### src/rtl/ws_pe_pkg.sv
// ws_pe_pkg: shared widths, INT32 limits and the saturating/wrapping adder for the PE
package ws_pe_pkg;
  localparam int ACT_W  = 8;
  localparam int ACC_W  = 32;
  localparam int PROD_W = 16;
  localparam logic [ACC_W-1:0] ACC_MAX = 32'h7FFF_FFFF;
  localparam logic [ACC_W-1:0] ACC_MIN = 32'h8000_0000;

  // signed add with a guard bit; clamps to the INT32 limits when sat is set, wraps otherwise
  function automatic logic [ACC_W-1:0] sat_add32(input logic [ACC_W-1:0] x, input logic [ACC_W-1:0] y, input logic sat);
    logic [ACC_W:0] s;
    s = {x[ACC_W-1], x} + {y[ACC_W-1], y};
    return (sat && (s[ACC_W] != s[ACC_W-1])) ? (s[ACC_W] ? ACC_MIN : ACC_MAX) : s[ACC_W-1:0];
  endfunction
endpackage

### src/rtl/pe_mac8.sv
// pe_mac8: INT8 multiply/bypass select, optional product register and INT32 accumulate; ovf port only with PE_OVF_FLAG_EN
module pe_mac8
  import ws_pe_pkg::*;
#(
  parameter int PIPE = 1,
  parameter int SAT  = 0
) (
  input  logic             clk,
  input  logic             rst_n,
  input  logic [ACT_W-1:0] a,
  input  logic [ACT_W-1:0] w,
  input  logic             bypass,
  input  logic             en,
  input  logic             clr,
  output logic [ACC_W-1:0] acc
`ifdef PE_OVF_FLAG_EN
  ,
  output logic             ovf
`endif
);
  logic [PROD_W-1:0] prod;
  logic [ACC_W-1:0]  opnd;
  logic [ACC_W-1:0]  add_val;
  logic              add_go;

  assign prod = $signed(a) * $signed(w);
  assign opnd = bypass ? {{(ACC_W-ACT_W){a[ACT_W-1]}}, a} : {{(ACC_W-PROD_W){prod[PROD_W-1]}}, prod};

  if (PIPE != 0) begin : g_pipe
    logic [ACC_W-1:0] prod_r;
    logic             vld;
    // stage 1: capture the operand; clr drops whatever is in flight
    always_ff @(posedge clk or negedge rst_n)
      if (!rst_n) begin
        prod_r <= '0;
        vld    <= 1'b0;
      end else begin
        vld <= en && !clr;
        if (en) prod_r <= opnd;
      end
    assign add_val = prod_r;
    assign add_go  = vld;
  end else begin : g_comb
    assign add_val = opnd;
    assign add_go  = en;
  end

  // accumulate with clr taking priority over any pending add
  always_ff @(posedge clk or negedge rst_n)
    if (!rst_n) acc <= '0;
    else if (clr) acc <= '0;
    else if (add_go) acc <= sat_add32(acc, add_val, SAT != 0);

`ifdef PE_OVF_FLAG_EN
  logic [ACC_W:0] sum;
  assign sum = {acc[ACC_W-1], acc} + {add_val[ACC_W-1], add_val};
  // sticky flag: any add whose true sum leaves the INT32 range
  always_ff @(posedge clk or negedge rst_n)
    if (!rst_n) ovf <= 1'b0;
    else if (clr) ovf <= 1'b0;
    else if (add_go && (sum[ACC_W] != sum[ACC_W-1])) ovf <= 1'b1;
`endif
endmodule

### src/rtl/ws_pe.sv
// ws_pe: weight-stationary INT8 PE holding one weight and forwarding activation/load strobe east; ovf port only with PE_OVF_FLAG_EN
module ws_pe
  import ws_pe_pkg::*;
#(
  parameter int PIPE = 1,
  parameter int SAT  = 0
) (
  input  logic             clk,
  input  logic             rst_n,
  input  logic [ACT_W-1:0] a_in,
  input  logic [ACT_W-1:0] b_in,
  input  logic             bypass,
  input  logic             en,
  input  logic             clr,
  input  logic             load_weight,
  output logic [ACT_W-1:0] a_out,
  output logic             load_weight_out,
  output logic [ACC_W-1:0] acc
`ifdef PE_OVF_FLAG_EN
  ,
  output logic             ovf
`endif
);
  logic [ACT_W-1:0] weight;

  // weight register; a same-cycle compute still sees the old value
  always_ff @(posedge clk or negedge rst_n)
    if (!rst_n) weight <= '0;
    else if (load_weight) weight <= b_in;

  // east-bound forwarding: strobe every cycle, activation only when enabled
  always_ff @(posedge clk or negedge rst_n)
    if (!rst_n) begin
      a_out           <= '0;
      load_weight_out <= 1'b0;
    end else begin
      load_weight_out <= load_weight;
      if (en) a_out <= a_in;
    end

  pe_mac8 #(.PIPE(PIPE), .SAT(SAT)) u_mac (
    .clk    (clk),
    .rst_n  (rst_n),
    .a      (a_in),
    .w      (weight),
    .bypass (bypass),
    .en     (en),
    .clr    (clr),
    .acc    (acc)
`ifdef PE_OVF_FLAG_EN
    ,
    .ovf    (ovf)
`endif
  );
endmodule

### config.mk
export PLATFORM = asap7
export DESIGN_NAME = ws_pe
export DESIGN_NICKNAME = d
export VERILOG_FILES = /design/src/rtl/ws_pe_pkg.sv /design/src/rtl/pe_mac8.sv /design/src/rtl/ws_pe.sv
export SDC_FILE = /design/constraint.sdc
export NUM_CORES = 1
export LEC_CHECK = 0
export CORE_UTILIZATION = 40
export CORNER = BC
export CTS_CLUSTER_DIAMETER = 30
export CTS_CLUSTER_SIZE = 8
export DETAILED_ROUTE_END_ITERATION = 6
export DONT_BUFFER_PORTS = 1
export SYNTH_ARGS = -nofsm -noshare
export SYNTH_HDL_FRONTEND = slang
export SYNTH_HIERARCHICAL = 1
export SYNTH_MINIMUM_KEEP_SIZE = 0
export SYNTH_SLANG_ARGS = --single-unit
### constraint.sdc
# times in ps, capacitances in fF
create_clock -name clk -period 1030 [get_ports clk]
set_input_delay 0 -clock clk [delete_from_list [all_inputs] [get_ports clk]]
set_output_delay 0 -clock clk [all_outputs]
set_load 0.5 [all_outputs]
### asap7_excerpts/config.mk
# Some lines of asap7/config.mk
# A value set with ?= is a default, which the design's own settings replace.
export DONT_USE_CELLS          = *x1p*_ASAP7* *xp*_ASAP7*
export DONT_USE_CELLS          += SDF* ICG*
export IO_PLACER_H             ?= M4
export IO_PLACER_V             ?= M5
export PLACE_DENSITY ?= 0.60
export MIN_ROUTING_LAYER       ?= M2
export MIN_CLK_ROUTING_LAYER   ?= M4
export MAX_ROUTING_LAYER       ?= M7
### asap7_excerpts/tech.lef
# Some lines of asap7/lef/asap7_tech_1x_201209.lef
LAYER M1
  TYPE ROUTING ;
  DIRECTION VERTICAL ;
  PITCH 0.036 ;
  WIDTH 0.018 ;
END M1
LAYER M2
  TYPE ROUTING ;
  DIRECTION HORIZONTAL ;
  WIDTH 0.018 ;
  PITCH 0.045 0.036 ;
END M2
LAYER M3
  TYPE ROUTING ;
  DIRECTION VERTICAL ;
  PITCH 0.036 ;
  WIDTH 0.018 ;
END M3
LAYER M4
  TYPE ROUTING ;
  DIRECTION HORIZONTAL ;
  PITCH 0.048 ;
  WIDTH 0.024 ;
END M4
LAYER M5
  TYPE ROUTING ;
  DIRECTION VERTICAL ;
  PITCH 0.048 ;
  WIDTH 0.024 ;
END M5
LAYER M6
  TYPE ROUTING ;
  DIRECTION HORIZONTAL ;
  PITCH 0.064 ;
  WIDTH 0.032 ;
END M6
LAYER M7
  TYPE ROUTING ;
  DIRECTION VERTICAL ;
  PITCH 0.064 ;
  WIDTH 0.032 ;
  TYPE ROUTING ;
  DIRECTION VERTICAL ;
END M7
# Some lines of asap7/lef/asap7sc7p5t_28_R_1x_220121a.lef
SITE asap7sc7p5t
  CLASS CORE ;
  SIZE 0.054 BY 0.270 ;
END asap7sc7p5t
### asap7_excerpts/setRC.tcl
# Some lines of asap7/setRC.tcl
# kohm/um and fF/um, for estimates until the routed wires are extracted.
set_layer_rc -layer M2 -resistance 4.62311E-02 -capacitance 1.84542E-01
set_layer_rc -layer M3 -resistance 3.63251E-02 -capacitance 1.53955E-01
set_layer_rc -layer M4 -resistance 2.03083E-02 -capacitance 1.89434E-01
set_layer_rc -layer M5 -resistance 1.93005E-02 -capacitance 1.71593E-01
set_layer_rc -layer M6 -resistance 1.18619E-02 -capacitance 1.76146E-01
set_layer_rc -layer M7 -resistance 1.25311E-02 -capacitance 1.47030E-01
set_wire_rc -signal -resistance 3.23151E-02 -capacitance 1.73323E-01
set_wire_rc -clock -resistance 5.13971E-02 -capacitance 1.44549E-01
### asap7_excerpts/cells.lib
/* Parts of the Liberty data used for synthesis and timing (excerpt, values as in the source).
   Cells: for some kinds of gate, the type with the most total area after synthesis of the first
   run. It also covers part of the worst setup path after synthesis of the first run. Some of that
   path's arcs have their delay table, in full. Of an arc's conditions, only those that set its
   delay on the path are kept. Further tables are examples, with their first few index points only.
   Units and nominal conditions, the same in each file, are given once. Other cells, attributes and
   tables are omitted. */
/* asap7/lib/NLDM/asap7sc7p5t_INVBUF_RVT_FF_nldm_220122.lib.gz */
library (asap7sc7p5t_INVBUF_RVT_FF_nldm_211120) {
  delay_model : table_lookup;
  capacitive_load_unit (1,ff);
  leakage_power_unit : "1pW";
  time_unit : "1ps";
  voltage_unit : "1V";
  nom_temperature : 0;
  nom_voltage : 0.77;
  operating_conditions (PVT_0P77V_0C) {
    process : 1;
    temperature : 0;
    voltage : 0.77;
  }
  lu_table_template (delay_template_7x7_x1) {
    variable_1 : input_net_transition;
    variable_2 : total_output_net_capacitance;
  }
  cell (INVx1_ASAP7_75t_R) {
    area : 0.04374;
    leakage_power () {
      value : 32.6162;
    }
    pin (Y) {
      direction : output;
      function : "!A";
      max_capacitance : 46.08;
      timing () {
        related_pin : "A";
        timing_sense : negative_unate;
        timing_type : combinational;
        cell_rise (delay_template_7x7_x1) {
          index_1 ("5, 10, 20, 40, 80, 160, 320");
          index_2 ("0.72, 1.44, 2.88, 5.76, 11.52, 23.04, 46.08");
          values ( \
            "5.14806, 7.10554, 10.9386, 18.4988, 33.611, 63.8098, 124.057", \
            "6.61307, 8.77241, 12.5882, 20.1878, 35.2695, 65.3812, 125.717", \
            "8.68634, 11.5546, 16.0743, 23.6779, 38.7117, 68.7532, 129.057", \
            "11.5826, 15.3862, 21.4407, 30.6086, 45.8807, 76.0423, 136.01", \
            "15.5679, 20.7902, 28.861, 41.2033, 59.6935, 89.9615, 149.886", \
            "21.3729, 28.3053, 39.0587, 55.8996, 80.5968, 117.616, 178.899", \
            "30.1036, 39.2435, 53.6985, 75.924, 109.691, 159.007, 233.942" \
          );
        }
      }
    }
    pin (A) {
      direction : input;
      capacitance : 0.683716;
      rise_capacitance : 0.683678;
      fall_capacitance : 0.683716;
    }
  }
}
/* asap7/lib/NLDM/asap7sc7p5t_OA_RVT_FF_nldm_211120.lib.gz */
library (asap7sc7p5t_OA_RVT_FF_nldm_211120) {
  lu_table_template (delay_template_7x7_x1) {
    variable_1 : input_net_transition;
    variable_2 : total_output_net_capacitance;
  }
  cell (OA211x2_ASAP7_75t_R) {
    area : 0.11664;
    pin (Y) {
      direction : output;
      function : "(A1 * B * C) + (A2 * B * C)";
      max_capacitance : 92.16;
      timing () {
        related_pin : "B";
        timing_sense : positive_unate;
        timing_type : combinational;
        when : "(A1 * A2 * C)";
        cell_fall (delay_template_7x7_x1) {
          index_1 ("5, 10, 20, 40, 80, 160, 320");
          index_2 ("1.44, 2.88, 5.76, 11.52, 23.04, 46.08, 92.16");
          values ( \
            "25.5709, 28.4498, 33.0229, 40.6906, 54.6497, 81.6411, 135.344", \
            "27.1545, 30.0301, 34.6137, 42.2793, 56.2518, 83.2508, 136.919", \
            "30.2822, 33.1619, 37.7473, 45.4664, 59.4371, 86.4662, 140.152", \
            "37.2423, 40.0897, 44.6696, 52.339, 66.1468, 93.1346, 146.809", \
            "48.6831, 51.7503, 56.5542, 64.3494, 78.3568, 105.297, 158.872", \
            "65.2794, 68.6959, 73.9071, 82.1731, 96.3258, 123.216, 176.919", \
            "90.0987, 93.9446, 99.7867, 108.586, 123.282, 150.49, 204.032" \
          );
        }
      }
    }
    pin (A1) {
      direction : input;
      capacitance : 0.541166;
      rise_capacitance : 0.536639;
      fall_capacitance : 0.541166;
    }
    pin (A2) {
      direction : input;
      capacitance : 0.570419;
      rise_capacitance : 0.570067;
      fall_capacitance : 0.570419;
    }
    pin (B) {
      direction : input;
      capacitance : 0.437017;
      rise_capacitance : 0.437017;
      fall_capacitance : 0.430291;
    }
    pin (C) {
      direction : input;
      capacitance : 0.447261;
      rise_capacitance : 0.447261;
      fall_capacitance : 0.439142;
    }
  }
}
/* asap7/lib/NLDM/asap7sc7p5t_SIMPLE_RVT_FF_nldm_211120.lib.gz */
library (asap7sc7p5t_SIMPLE_RVT_FF_nldm_250407) {
  cell (AND2x2_ASAP7_75t_R) {
    area : 0.08748;
    cell_leakage_power : 91.3895;
    leakage_power () {
      value : 91.3895;
    }
    pin (Y) {
      direction : output;
      function : "(A * B)";
      max_capacitance : 92.16;
    }
    pin (A) {
      direction : input;
      capacitance : 0.565527;
      rise_capacitance : 0.565527;
      fall_capacitance : 0.554236;
    }
    pin (B) {
      direction : input;
      capacitance : 0.577011;
      rise_capacitance : 0.576139;
      fall_capacitance : 0.577011;
    }
  }
  cell (FAx1_ASAP7_75t_R) {
    area : 0.20412;
    cell_leakage_power : 145.43;
    leakage_power () {
      value : 145.43;
    }
    pin (CON) {
      direction : output;
      function : "(!A * !B) + (!A * !CI) + (!B * !CI)";
      max_capacitance : 46.08;
    }
    pin (SN) {
      direction : output;
      function : "(A * B * !CI) + (A * !B * CI) + (!A * B * CI) + (!A * !B * !CI)";
      max_capacitance : 46.08;
    }
    pin (A) {
      direction : input;
      capacitance : 2.04328;
      rise_capacitance : 2.04328;
      fall_capacitance : 2.0414;
    }
    pin (B) {
      direction : input;
      capacitance : 2.24198;
      rise_capacitance : 2.23871;
      fall_capacitance : 2.24198;
    }
    pin (CI) {
      direction : input;
      capacitance : 1.65129;
      rise_capacitance : 1.64904;
      fall_capacitance : 1.65129;
    }
  }
  cell (XNOR2x2_ASAP7_75t_R) {
    area : 0.16038;
    cell_leakage_power : 154.365;
    leakage_power () {
      value : 154.365;
    }
    pin (Y) {
      direction : output;
      function : "(A * B) + (!A * !B)";
      max_capacitance : 92.16;
    }
    pin (A) {
      direction : input;
      capacitance : 1.08224;
      rise_capacitance : 1.07583;
      fall_capacitance : 1.08224;
    }
    pin (B) {
      direction : input;
      capacitance : 1.01434;
      rise_capacitance : 1.01434;
      fall_capacitance : 0.918217;
    }
  }
}
/* asap7/lib/NLDM/asap7sc7p5t_SEQ_RVT_FF_nldm_220123.lib */
library (asap7sc7p5t_SEQ_RVT_FF_nldm_220123) {
  power_lut_template (passive_power_template_7x1) {
    variable_1 : input_transition_time;
  }
  cell (DFFASRHQNx1_ASAP7_75t_R) {
    area : 0.37908;
    leakage_power () {
      value : 190.671;
    }
    pin (QN) {
      direction : output;
      function : "IQN";
      max_capacitance : 46.08;
    }
    pin (CLK) {
      direction : input;
      capacitance : 0.503152;
      rise_capacitance : 0.503152;
      fall_capacitance : 0.502958;
      internal_power () {
        when : "(!D * !RESETN * !SETN * !QN)";
        rise_power (passive_power_template_7x1) {
          index_1 ("5, 10");
          values ( \
            "0.3345, 0.32966" \
          );
        }
      }
    }
    pin (D) {
      direction : input;
      capacitance : 0.623429;
      rise_capacitance : 0.623429;
      fall_capacitance : 0.620511;
    }
    pin (RESETN) {
      direction : input;
      capacitance : 0.802909;
      rise_capacitance : 0.802909;
      fall_capacitance : 0.800303;
    }
    pin (SETN) {
      direction : input;
      capacitance : 1.16446;
      rise_capacitance : 1.16211;
      fall_capacitance : 1.16446;
    }
    ff (IQN,IQNN) {
      clear : "!SETN";
      clocked_on : "CLK";
      next_state : "!D";
      preset : "!RESETN";
    }
  }
}
Cells and area after synthesis of the first run, for the excerpt's cell types
{"cell": "DFFASRHQNx1", "count": 66, "total_area_um2": 25.019}
{"cell": "FAx1", "count": 51, "total_area_um2": 10.410}
{"cell": "XNOR2x2", "count": 52, "total_area_um2": 8.340}
{"cell": "AND2x2", "count": 73, "total_area_um2": 6.386}
{"cell": "INVx1", "count": 138, "total_area_um2": 6.036}
{"cell": "OA211x2", "count": 13, "total_area_um2": 1.516}
{"cell": "types not in the excerpt (44)", "count": 432, "total_area_um2": 45.694}
{"cell": "all cells", "count": 825, "total_area_um2": 103.401}

Slew, load and delay along the worst setup path after synthesis of the first run
Ideal clock, no wire load.
{"block": "synth_path_start", "path_kind": "register to register", "launch_clk_at_ps": 0.0}
{"cell": "DFFASRHQNx1", "pins": "CLK -> QN", "edge_in_out": "rise -> rise", "in_slew_ps": 0.0, "fanout": 2, "load_fF": 1.74, "arc_delay_ps": 40.2}
{"cell": "INVx1", "pins": "A -> Y", "edge_in_out": "rise -> fall", "in_slew_ps": 20.3, "fanout": 1, "load_fF": 0.58, "arc_delay_ps": 6.9}
{"cell": "BUFx2", "pins": "A -> Y", "edge_in_out": "fall -> fall", "in_slew_ps": 8.0, "fanout": 7, "load_fF": 5.65, "arc_delay_ps": 20.2}
{"cell": "BUFx2", "pins": "A -> Y", "edge_in_out": "fall -> fall", "in_slew_ps": 17.0, "fanout": 10, "load_fF": 7.98, "arc_delay_ps": 25.9}
{"cell": "NAND2x1", "pins": "B -> Y", "edge_in_out": "fall -> rise", "in_slew_ps": 22.7, "fanout": 1, "load_fF": 1.08, "arc_delay_ps": 11.9}
{"cell": "XNOR2x2", "pins": "A -> Y", "edge_in_out": "rise -> fall", "in_slew_ps": 14.5, "fanout": 1, "load_fF": 1.65, "arc_delay_ps": 27.3}
{"cell": "FAx1", "pins": "CI -> SN", "edge_in_out": "fall -> fall", "in_slew_ps": 9.1, "fanout": 2, "load_fF": 2.09, "arc_delay_ps": 44.7}
{"cell": "XOR2x2", "pins": "A -> Y", "edge_in_out": "fall -> fall", "in_slew_ps": 37.4, "fanout": 1, "load_fF": 1.65, "arc_delay_ps": 28.5}
{"cell": "FAx1", "pins": "CI -> CON", "edge_in_out": "fall -> rise", "in_slew_ps": 10.0, "fanout": 2, "load_fF": 1.76, "arc_delay_ps": 20.5}
{"cell": "FAx1", "pins": "CON -> SN", "edge_in_out": "rise -> fall", "in_slew_ps": 37.1, "fanout": 1, "load_fF": 0.68, "arc_delay_ps": 13.2}
{"cell": "INVx1", "pins": "A -> Y", "edge_in_out": "fall -> rise", "in_slew_ps": 20.3, "fanout": 1, "load_fF": 2.04, "arc_delay_ps": 13.5}
{"cell": "FAx1", "pins": "A -> CON", "edge_in_out": "rise -> fall", "in_slew_ps": 17.1, "fanout": 2, "load_fF": 1.93, "arc_delay_ps": 18.8}
{"cell": "INVx1", "pins": "A -> Y", "edge_in_out": "fall -> rise", "in_slew_ps": 29.2, "fanout": 1, "load_fF": 2.04, "arc_delay_ps": 15.5}
{"cell": "FAx1", "pins": "A -> CON", "edge_in_out": "rise -> fall", "in_slew_ps": 19.3, "fanout": 2, "load_fF": 2.25, "arc_delay_ps": 20.6}
{"cell": "MAJx2", "pins": "B -> Y", "edge_in_out": "fall -> fall", "in_slew_ps": 31.8, "fanout": 1, "load_fF": 1.08, "arc_delay_ps": 27.4}
{"cell": "MAJx2", "pins": "C -> Y", "edge_in_out": "fall -> fall", "in_slew_ps": 8.9, "fanout": 2, "load_fF": 2.16, "arc_delay_ps": 21.8}
{"cell": "MAJx2", "pins": "C -> Y", "edge_in_out": "fall -> fall", "in_slew_ps": 11.6, "fanout": 1, "load_fF": 1.08, "arc_delay_ps": 20.6}
{"cell": "MAJx2", "pins": "C -> Y", "edge_in_out": "fall -> fall", "in_slew_ps": 8.9, "fanout": 2, "load_fF": 2.16, "arc_delay_ps": 21.8}
{"cell": "MAJx2", "pins": "C -> Y", "edge_in_out": "fall -> fall", "in_slew_ps": 11.5, "fanout": 1, "load_fF": 1.08, "arc_delay_ps": 20.6}
{"cell": "MAJx2", "pins": "C -> Y", "edge_in_out": "fall -> fall", "in_slew_ps": 8.9, "fanout": 2, "load_fF": 2.16, "arc_delay_ps": 21.8}
{"cell": "MAJx2", "pins": "C -> Y", "edge_in_out": "fall -> fall", "in_slew_ps": 11.6, "fanout": 1, "load_fF": 0.65, "arc_delay_ps": 19.8}
{"cell": "OR3x1", "pins": "C -> Y", "edge_in_out": "fall -> fall", "in_slew_ps": 8.1, "fanout": 1, "load_fF": 0.43, "arc_delay_ps": 19.3}
{"cell": "OA211x2", "pins": "B -> Y", "edge_in_out": "fall -> fall", "in_slew_ps": 7.6, "fanout": 1, "load_fF": 0.62, "arc_delay_ps": 24.7}
{"block": "synth_path_end", "arrival_time_ps": 505.5, "required_ps": 1024.1, "slack_ps": 518.5}

==> results of run 1 <==
## per-layer routing
layer	wire length [um]	track usage (%)	vias up
M1	-	-	2724
M2	802	17.7	4205
M3	1080	17.1	277
M4	128	2.05	33
M5	36	1.37	0
M6	0	0	0
M7	0	0	-
## sequential cells by signal (all words and copies together), names as in the netlist
signal	flops
load_weight_out	1
u_mac/acc	32
u_mac/add_go	1
weight	8
a_out	8
u_mac/add_val	16
## final timing paths
check | to | from | cells after the start
setup / recovery | u_mac/add_val[30] | weight[0] | 19
hold / removal | u_mac/acc[17] | rst_n | 3
setup reg to reg | u_mac/add_val[30] | weight[0] | 19
hold reg to reg | u_mac/add_val[8] | u_mac/add_val[8] | 1
max in group asynchronous | u_mac/add_val[7] | rst_n | 3
min in group clk | a_out[3] | a_in[3] | 5
## cells in the mapped netlist, types with 2 or more instances
cell | number | area (um2)
OA33x2 | 2 | 0.292
AND3x1 | 27 | 2.36
BUFx6f | 3 | 0.437
OR2x4 | 5 | 0.583
AO21x1 | 39 | 3.41
AOI21x1 | 12 | 1.40
INVx1 | 138 | 6.04
NOR2x1 | 26 | 2.27
AND5x1 | 3 | 0.350
XNOR2x2 | 52 | 8.34
BUFx8 | 2 | 0.350
OA21x2 | 29 | 2.96
OR3x1 | 29 | 2.54
FAx1 | 51 | 10.4
XOR2x2 | 26 | 4.17
AO221x1 | 2 | 0.292
OR2x2 | 15 | 1.31
TIEHIx1 | 2 | 0.0875
AND3x2 | 3 | 0.306
NAND2x1 | 38 | 3.32
BUFx12f | 2 | 0.525
AO32x1 | 3 | 0.350
AND2x2 | 73 | 6.39
OA211x2 | 13 | 1.52
MAJx2 | 29 | 3.81
AND4x1 | 16 | 1.63
AO21x2 | 3 | 0.306
OR4x1 | 9 | 0.919
AOI211x1 | 2 | 0.350
BUFx3 | 4 | 0.350
OR5x1 | 8 | 0.933
OAI21x1 | 30 | 3.50
AO22x1 | 3 | 0.394
XNOR2x1 | 3 | 0.525
DFFASRHQNx1 | 66 | 25.0
BUFx2 | 40 | 2.92
OAI22x1 | 4 | 0.583
## logic make-up after synthesis
logic type | count (synthesis) | synth area share [%]
AO/OA/AOI/OAI | 149 | 16.1
buffers and inverters | 191 | 10.5
XOR/XNOR | 81 | 12.6
adder cells (fa/ha/maj) | 80 | 13.7
flip-flops | 66 | 24.2
AND/OR/NAND/NOR | 256 | 22.7
other | 2 | 0.0846
## stage by stage
stage,hold WS (ps),power [W],setup WS (ps),std cells,utilization [%]
2_1_floorplan,-16.9,0.000689,519,889,-
3_3_place_gp,-9.32,0.000712,504,955,41.1
5_1_grt,0.314,0.000835,479,1066,44.5
4_1_cts,0.729,0.000805,494,1065,44.5
6_report,-0.655,0.000803,494,1066,44.5
3_5_place_dp,-9.22,0.000715,498,955,41.1
## report_power, final
group	switching, W	internal (W)	total [W]
combinational	0.000252	0.000318	0.000570
sequential	0.0000502	0.000107	0.000157
clock	0.0000359	0.0000390	0.0000749
total	0.000338	0.000464	0.000803
## final cells by class
| type | count | area, um2 |
|---|---|---|
| inverters | 138 | 6.04 |
| well taps | 118 | 3.44 |
| repair buffers | 97 | 7.09 |
| flip-flops and latches | 66 | 25.0 |
| tie cells | 66 | 2.89 |
| fillers | 1304 | 142 |
| clock inverters | 1 | 0.0875 |
| multi-input cells | 566 | 67.4 |
| clock buffers | 14 | 1.65 |
## what timing repair did
action | in CTS | in global routing
hold buffers | 95 | 1
setup buffers | 0 | 0
endpoints found under the hold margin | 105 | 3
setup endpoints to repair | 0 | 0
## worst reg2reg max path, stage delays in order, from the launching register on
cell	delay (ps)
DFFASRHQNx1	46
INVx1	44
AND2x2	29
XNOR2x2	26
FAx1	47
XOR2x2	31
FAx1	35
INVx1	14
FAx1	19
INVx1	16
FAx1	22
MAJx2	28
MAJx2	23
MAJx2	22
MAJx2	23
MAJx2	21
MAJx2	22
MAJx2	20
OR3x1	20
OA211x2	25
==> flow_summary.yaml, run 1 <==
flow_run:
  drv_cap: 0
finish:
  final_area_um2: 114
  final_common_cell: "INVx1"
  syn2layout_area_growth_pct: 9.91
  drive_above_1_share_pct: 39.1
  final_cell_mix: "138 x INVx1, 98 x BUFx2, 73 x AND2x2, 66 x DFFASRHQNx1, 66 x TIEHIx1"
  antennaDiodeCount: 0
  fin_nets: 1017
timing:
  fmaxAchievable_mhz: 1860
  worst_slew_pin_slew_ps: 292
  fin_setup_tns_ps: 0
  hold_slack_ps: -0.655
  final_hold_viol_count: 1
  maxSlewHeadroom_pct: 8.88
  rsz0062_at_grt: "false"
  slew_viol_final: 0
  fin_crit_sh_pct: 52.1
  period_minus_slack_ps: 536
  skew_ps: 4.10
  finalSetupViolations: 0
synthesis:
  synthCells: 825
  ys_async_sr_fraction_pct: 100
  syn_avg_cell_area_um2: 0.125
  seq_area_frac_synth_pct: 24.2
  ys_dominant_reg_cell: "DFFASRHQNx1"
  yosys_warnings: 33
  ys_types: 50
  yosys_register_bits: 66
  synth_area_um2: 103
floorplanning:
  dieArea_um2: 327
  rows: 59
  start_util_pct: 40.5
  die_h_um: 18.1
  coreArea_um2: 255
  io_pins: 63
  dieWidth_um: 18.1
clock_tree:
  ctsRootBufferMaster: "BUFx4"
  cts.sinks: 66
  cts_buffer_depth: 2
  clk_latency_ps: 49
  cts_tree: "done"
  ctsHtreeMaxLevel: 3
  cts.clk_slew.worst_paths_ps: 17
  cts_resized: 0
  cts_buffers: 9
run_status:
  status: "finished with violations"
  violations: "negative hold slack"
drt:
  viasPerCell: 6.79
  vias: 7239
  drtIter0Drc: 211
  first_pass_iters: 3
  post_drt_wl_per_cell_um: 1.92
  wirelength_mm: 2.05
  drc_errors: 0
  postRouteAntennaNets: 0
setup_path:
  critPathArrivalTime_ps: 579
  crit_family: "adder cells"
  cp_max_fo: 17
  path_cells: "INVx1 -> AND2x2 -> XNOR2x2 -> FAx1 -> XOR2x2 -> FAx1 -> INVx1 -> FAx1 -> INVx1 -> FAx1 -> MAJx2 -> MAJx2 -> MAJx2 -> MAJx2 -> MAJx2 -> MAJx2 -> MAJx2 -> OR3x1 -> OA211x2"
  worst-path-buf-inv: 3
  cpPeakStageDelay_ps: 47
  required_ps: 1072
  cpMaxStageDelayCell: "FAx1"
  rrSetupSlack_ps: 494
  criticalPathCategory: "reg -> reg"
  cp-end-kind: "flop"
  cp-start-kind: "flop"
  cp_common_cell: "MAJx2"
placed_design:
  dp_hpwl_mm: 1.46
  port_buffers: 0
  placed_area_um2: 105
  gp_congestion: 0.537
worst_hold_path:
  min_path_type: "in -> async"
global_route:
  grt_start_max_net_pins: 67
  grt_usage_pct: 7.90
  grt_pass1_wl_mm: 3.38
  grt_pass1_vias: 6823
  grt_overflow: 0
power_and_ir_drop:
  power_density_mw_per_mm2: 7060
  ir_worst_vdd_mv: 2.39
  p_leak_nw: 69.0
Note: power is estimated with default switching activity, not from simulation.
==> run 2, diff against run 1 <==
==> constraint.sdc (replaced) <==
# times in ps, capacitances in fF
create_clock -name clk -period 520 [get_ports clk]
set_input_delay 0 -clock clk [delete_from_list [all_inputs] [get_ports clk]]
set_output_delay 0 -clock clk [all_outputs]
set_load 0.5 [all_outputs]
==> run 2 against run 1 <==
Compared with the run above:
- the flow now finishes without violations
- core utilization increased by 0.57 points
- maximum frequency increased by 7.0%
- die area unchanged
- critical path type unchanged
- critical path depth increased by 1
==> flow_summary.yaml, run 2 (synthesis results as in run 1) <==
worst_hold_path:
  hp-start: "clr"
  min_path_type: "in -> reg"
setup_path:
  cp-start-kind: "flop"
  cp_max_fo: 4
  cp_common_cell: "MAJx2"
  cp-startpoint: "weight[4]"
  required_ps: 562
  cpMaxStageDelayCell: "DFFASRHQNx1"
  cp-end-kind: "flop"
  path_cells: "INVx1 -> AND2x2 -> FAx1 -> INVx1 -> FAx1 -> XOR2x2 -> FAx1 -> INVx1 -> FAx1 -> INVx1 -> FAx1 -> MAJx2 -> MAJx2 -> MAJx2 -> MAJx2 -> MAJx2 -> MAJx2 -> MAJx2 -> OR3x1 -> OA211x2"
  cpPeakStageDelay_ps: 46
  worst-path-buf-inv: 4
  crit_family: "adder cells"
  criticalPathCategory: "reg -> reg"
  rr_startpoint: "weight[4]"
  critPathArrivalTime_ps: 543
power_and_ir_drop:
  p_leak_nw: 70.4
  power_density_mw_per_mm2: 13900
  total_power_w: 0.00160
  ir_worst_vdd_mv: 4.97
floorplanning:
  dieWidth_um: 18.1
  dieArea_um2: 327
  io_pins: 63
  start_util_pct: 40.5
  die_h_um: 18.1
  coreArea_um2: 255
  rows: 59
clock_tree:
  cts.sinks: 66
  clk_latency_ps: 48
  cts_tree: "done"
  cts_buffer_depth: 2
  cts.clk_slew.worst_paths_ps: 17
  ctsRootBufferMaster: "BUFx4"
  cts_buffers: 9
  ctsHtreeMaxLevel: 3
finish:
  n_fill_cell: 1325
  final_cell_mix: "134 x INVx1, 95 x BUFx2, 73 x AND2x2, 66 x DFFASRHQNx1, 66 x TIEHIx1"
  largest_reg_flops: 32
  drive_above_1_share_pct: 40.5
  final_common_cell: "INVx1"
  final_area_um2: 115
  antennaDiodeCount: 0
  fin_nets: 1032
  syn2layout_area_growth_pct: 11.3
  largest_register: "u_mac/acc"
timing:
  maxSlewHeadroom_pct: 22.6
  period_minus_slack_ps: 501
  slew_viol_final: 0
  fin_setup_tns_ps: 0
  finalSetupViolations: 0
  setup_slack_ps: 18.8
  fmaxAchievable_mhz: 2000
  skew_ps: 3.32
  worst_slew_pin_slew_ps: 248
  fin_crit_sh_pct: 96.4
  rsz0062_at_grt: "false"
  final_hold_viol_count: 0
placed_design:
  dp_slack_ps: 12.1
  dp_hpwl_mm: 1.49
  gp_congestion: 0.539
  port_buffers: 0
  placed_area_um2: 106
run_status:
  status: "complete, no violations"
drt:
  post_drt_wl_per_cell_um: 1.86
  postRouteAntennaNets: 0
  wirelength_mm: 2.02
  first_pass_iters: 4
  viasPerCell: 6.69
  vias: 7231
  drc_errors: 0
  drtIter0Drc: 145
global_route:
  grt_start_max_net_pins: 67
  grt_usage_pct: 7.64
  grt_pass1_vias: 6792
  grt_overflow: 0
  grt_pass1_wl_mm: 3.28
flow_run:
  drv_cap: 0
==> run 2: worst register-to-register path: stages, from the launching register on <==
cell and delay [ps]:
DFFASRHQNx1 46, INVx1 16, AND2x2 22, FAx1 17, INVx1 13, FAx1 44
XOR2x2 30, FAx1 35, INVx1 14, FAx1 20, INVx1 15, FAx1 23
MAJx2 28, MAJx2 23, MAJx2 22, MAJx2 22, MAJx2 21, MAJx2 22
MAJx2 20, OR3x1 20, OA211x2 25
==> run 2: layout make-up <==
cell class                      instances  area (um2)  area share, %
Timing Repair Buffer                  112        8.44           7.33
Clock inverter                          1      0.0729         0.0633
Multi-Input combinational cell        566        67.4           58.6
Sequential cell                        66        25.0           21.7
Tie cell                               66        2.89           2.51
Clock buffer                           14        1.71           1.48
Inverter                              138        6.09           5.29
Tap cell                              118        3.44           2.99
==> run 2: per-stage QoR <==
| stage | util (%) | cells | hold slack [ps] |
|---|---|---|---|
| global route | 45.1 | 1081 | 0.172 |
| global placement | 41.5 | 967 | -9.42 |
| CTS | 44.8 | 1075 | 0.402 |
| finish | 45.1 | 1081 | 3.22 |
| detailed placement | 41.5 | 967 | -9.39 |
| floorplan | - | 889 | -16.9 |
==> run 2: power breakdown <==
group / total, W / switching [W] / internal (W)
Sequential: 0.000300 / 0.0000878 / 0.000212
Clock: 0.000151 / 0.0000696 / 0.0000814
Combinational: 0.00115 / 0.000512 / 0.000635
Total: 0.00160 / 0.000670 / 0.000929
==> run 2: layer usage <==
metal	up-vias	track usage (%)	wire length, um
M1	2755	-	-
M2	4169	17.0	768
M3	272	16.7	1070
M4	35	2.17	146
M5	0	1.06	27
M6	0	0	0
M7	-	0	0
==> run 2: final timing paths <==
path,to,slack (ps),cells after the start
setup reg to reg,u_mac/add_val[30],19,20
hold reg to reg,u_mac/add_val[8],52,1
max in group asynchronous,a_out[5],458,2
setup / recovery,u_mac/add_val[30],19,20
min in group asynchronous,u_mac/acc[16],5,2
hold / removal,u_mac/acc[29],3,6
==> run 2: timing repair <==
action | in CTS | in global routing
resized for setup | 0 | 4
hold endpoints to repair | 105 | 0
hold buffers | 93 | 0
setup buffers | 0 | 6
endpoints found under the setup margin | 0 | 1
==> run 3, diff against run 2 <==
==> constraint.sdc (replaced) <==
# times in ps, capacitances in fF
create_clock -name clk -period 520 [get_ports clk]
set_input_delay 26 -clock clk [delete_from_list [all_inputs] [get_ports clk]]
set_output_delay 26 -clock clk [all_outputs]
set_load 0.5 [all_outputs]
==> run 3 against run 2 <==
Compared with the run above:
- via count decreased by 3.1%
- final cell count decreased by 3.8%
- total power decreased by 0.69%
- maximum frequency decreased by 0.33%
- sequential power about the same
- critical endpoint unchanged
- highest routed layer unchanged
==> flow_summary.yaml, run 3 (synthesis results as in run 1) <==
floorplanning:
  dieArea_um2: 327
  die_h_um: 18.1
  dieWidth_um: 18.1
  rows: 59
  coreArea_um2: 255
  io_pins: 63
  start_util_pct: 40.5
drt:
  drtIter0Drc: 149
  postRouteAntennaNets: 0
  vias: 7005
  post_drt_wl_per_cell_um: 1.89
  first_pass_iters: 4
  drc_errors: 0
  wirelength_mm: 1.97
  viasPerCell: 6.74
run_status:
  status: "complete, no violations"
clock_tree:
  cts.clk_slew.worst_paths_ps: 17
  ctsHtreeMaxLevel: 3
  cts.sinks: 66
  cts_tree: "done"
  ctsRootBufferMaster: "BUFx4"
  cts_buffers: 9
  cts_buffer_depth: 2
  clk_latency_ps: 48
worst_hold_path:
  min_path_type: "in -> reg"
  holdPathStages: 2
  hp-start: "en"
  worstHoldEndpoint: "u_mac/add_val[7]"
timing:
  finalSetupViolations: 0
  skew_ps: 3.27
  final_hold_viol_count: 0
  slew_viol_final: 0
  rsz0062_at_grt: "false"
  fin_setup_tns_ps: 0
  fin_crit_sh_pct: 96.7
  worst_slew_pin_slew_ps: 242
  period_minus_slack_ps: 503
  maxSlewHeadroom_pct: 24.3
  fmaxAchievable_mhz: 1990
  setup_slack_ps: 17.2
setup_path:
  rr_startpoint: "weight[4]"
  cp_max_fo: 4
  criticalPathCategory: "reg -> reg"
  cp-start-kind: "flop"
  critPathArrivalTime_ps: 545
  rrSetupSlack_ps: 17
  r2r_cells: 20
  required_ps: 562
  reg2reg_to: "u_mac/add_val[30]"
  cp-end-kind: "flop"
power_and_ir_drop:
  p_leak_nw: 68.5
  clockPowerShare_pct: 9.5
  intPower_w: 0.000922
  comb_power_share_pct: 71.6
  p_seq_share_pct: 18.9
  total_power_w: 0.00159
  swShare_pct: 41.9
  ir_worst_vdd_mv: 4.98
  power_density_mw_per_mm2: 14200
  p_sw_w: 0.000666
global_route:
  grt_pass1_wl_mm: 3.20
  grt_pass1_vias: 6588
  grt_overflow: 0
  grt_usage_pct: 7.46
  grt_start_max_net_pins: 67
finish:
  syn2layout_area_growth_pct: 8.43
  final_core_util_pct: 43.9
  stdcell_count: 1040
  largest_register: "u_mac/acc"
  antennaDiodeCount: 0
  drive_above_1_share_pct: 37.9
  final_cell_mix: "134 x INVx1, 73 x AND2x2, 66 x DFFASRHQNx1, 66 x TIEHIx1, 54 x BUFx2"
  largest_reg_flops: 32
  fin_nets: 991
  final_common_cell: "INVx1"
placed_design:
  gp_congestion: 0.539
  dp_slack_ps: 12.1
  placed_cells_incl_taps: 967
  dp_hpwl_mm: 1.49
  port_buffers: 0
flow_run:
  drv_cap: 0
==> run 3: cell types whose count changed in the layout (fill, tap and decap cells not counted) <==
cell,change
BUFx2,-41
==> run 3: power by group through the flow <==
stage	registers [W]	logic, W	clock network (W)
final	0.000300	0.00114	0.000151
after global placement	0.000303	0.00111	0
after global routing	0.000306	0.00119	0.000158
after floorplan	0.000267	0.00110	0
after CTS	0.000300	0.00113	0.000153
after detailed placement	0.000304	0.00111	0
==> run 3: through the flow <==
| stage | instance area (um2) | hold slack [ps] |
|---|---|---|
| after floorplan | 106 | 9.10 |
| after global placement | 106 | 16.6 |
| after detailed placement | 106 | 16.6 |
| after CTS | 111 | 0.772 |
| after global routing | 112 | 0.153 |
| final | 112 | 3.27 |
==> run 3: worst max-delay path by stage <==
stage	startpoint	end	slack, ps	cells after the start
floorplan	weight[1]	u_mac/add_val[30]	9	21
global placement	weight[3]	u_mac/add_val[30]	17	20
detailed placement	weight[3]	u_mac/add_val[30]	12	20
CTS	weight[3]	u_mac/add_val[30]	8	20
global route	weight[4]	u_mac/add_val[30]	0.6	20
finish	weight[4]	u_mac/add_val[30]	17	20
==> run 3: routing by layer <==
layer	up-vias	track usage (%)	wire length, um
M7	-	0	0
M6	0	0	0
M5	0	1.13	28
M4	36	2.11	138
M3	267	16.3	1050
M2	4028	16.6	756
M1	2674	-	-
==> run 3: what timing repair did <==
action                     4_1_cts  5_1_grt
hold endpoints to repair       105        3
setup endpoints to repair        0        1
hold buffers                    49        3
setup buffers                    0        6
resized for setup                0        4
==> run 3: area by class of cell <==
| class | instances | area (um2) |
|---|---|---|
| multi-input combinational | 566 | 67.4 |
| timing repair buffer | 71 | 5.45 |
| tie | 66 | 2.89 |
| fill | 1329 | 143 |
| clock inverter | 1 | 0.0729 |
| clock buffer | 14 | 1.71 |
| tap | 118 | 3.44 |
| inverter | 138 | 6.09 |
| sequential | 66 | 25.0 |
==> run 3: critical path, cell delays in order (launching register included) <==
cell and delay (ps):
DFFASRHQNx1 46, INVx1 16, AND2x2 22, FAx1 17, INVx1 13, FAx1 44, XOR2x2 30, FAx1 34
INVx1 14, FAx1 20, INVx1 16, FAx1 22, MAJx2 28, MAJx2 23, MAJx2 21, MAJx2 22
MAJx2 21, MAJx2 22, MAJx2 20, OR3x1 20, OA211x2 25
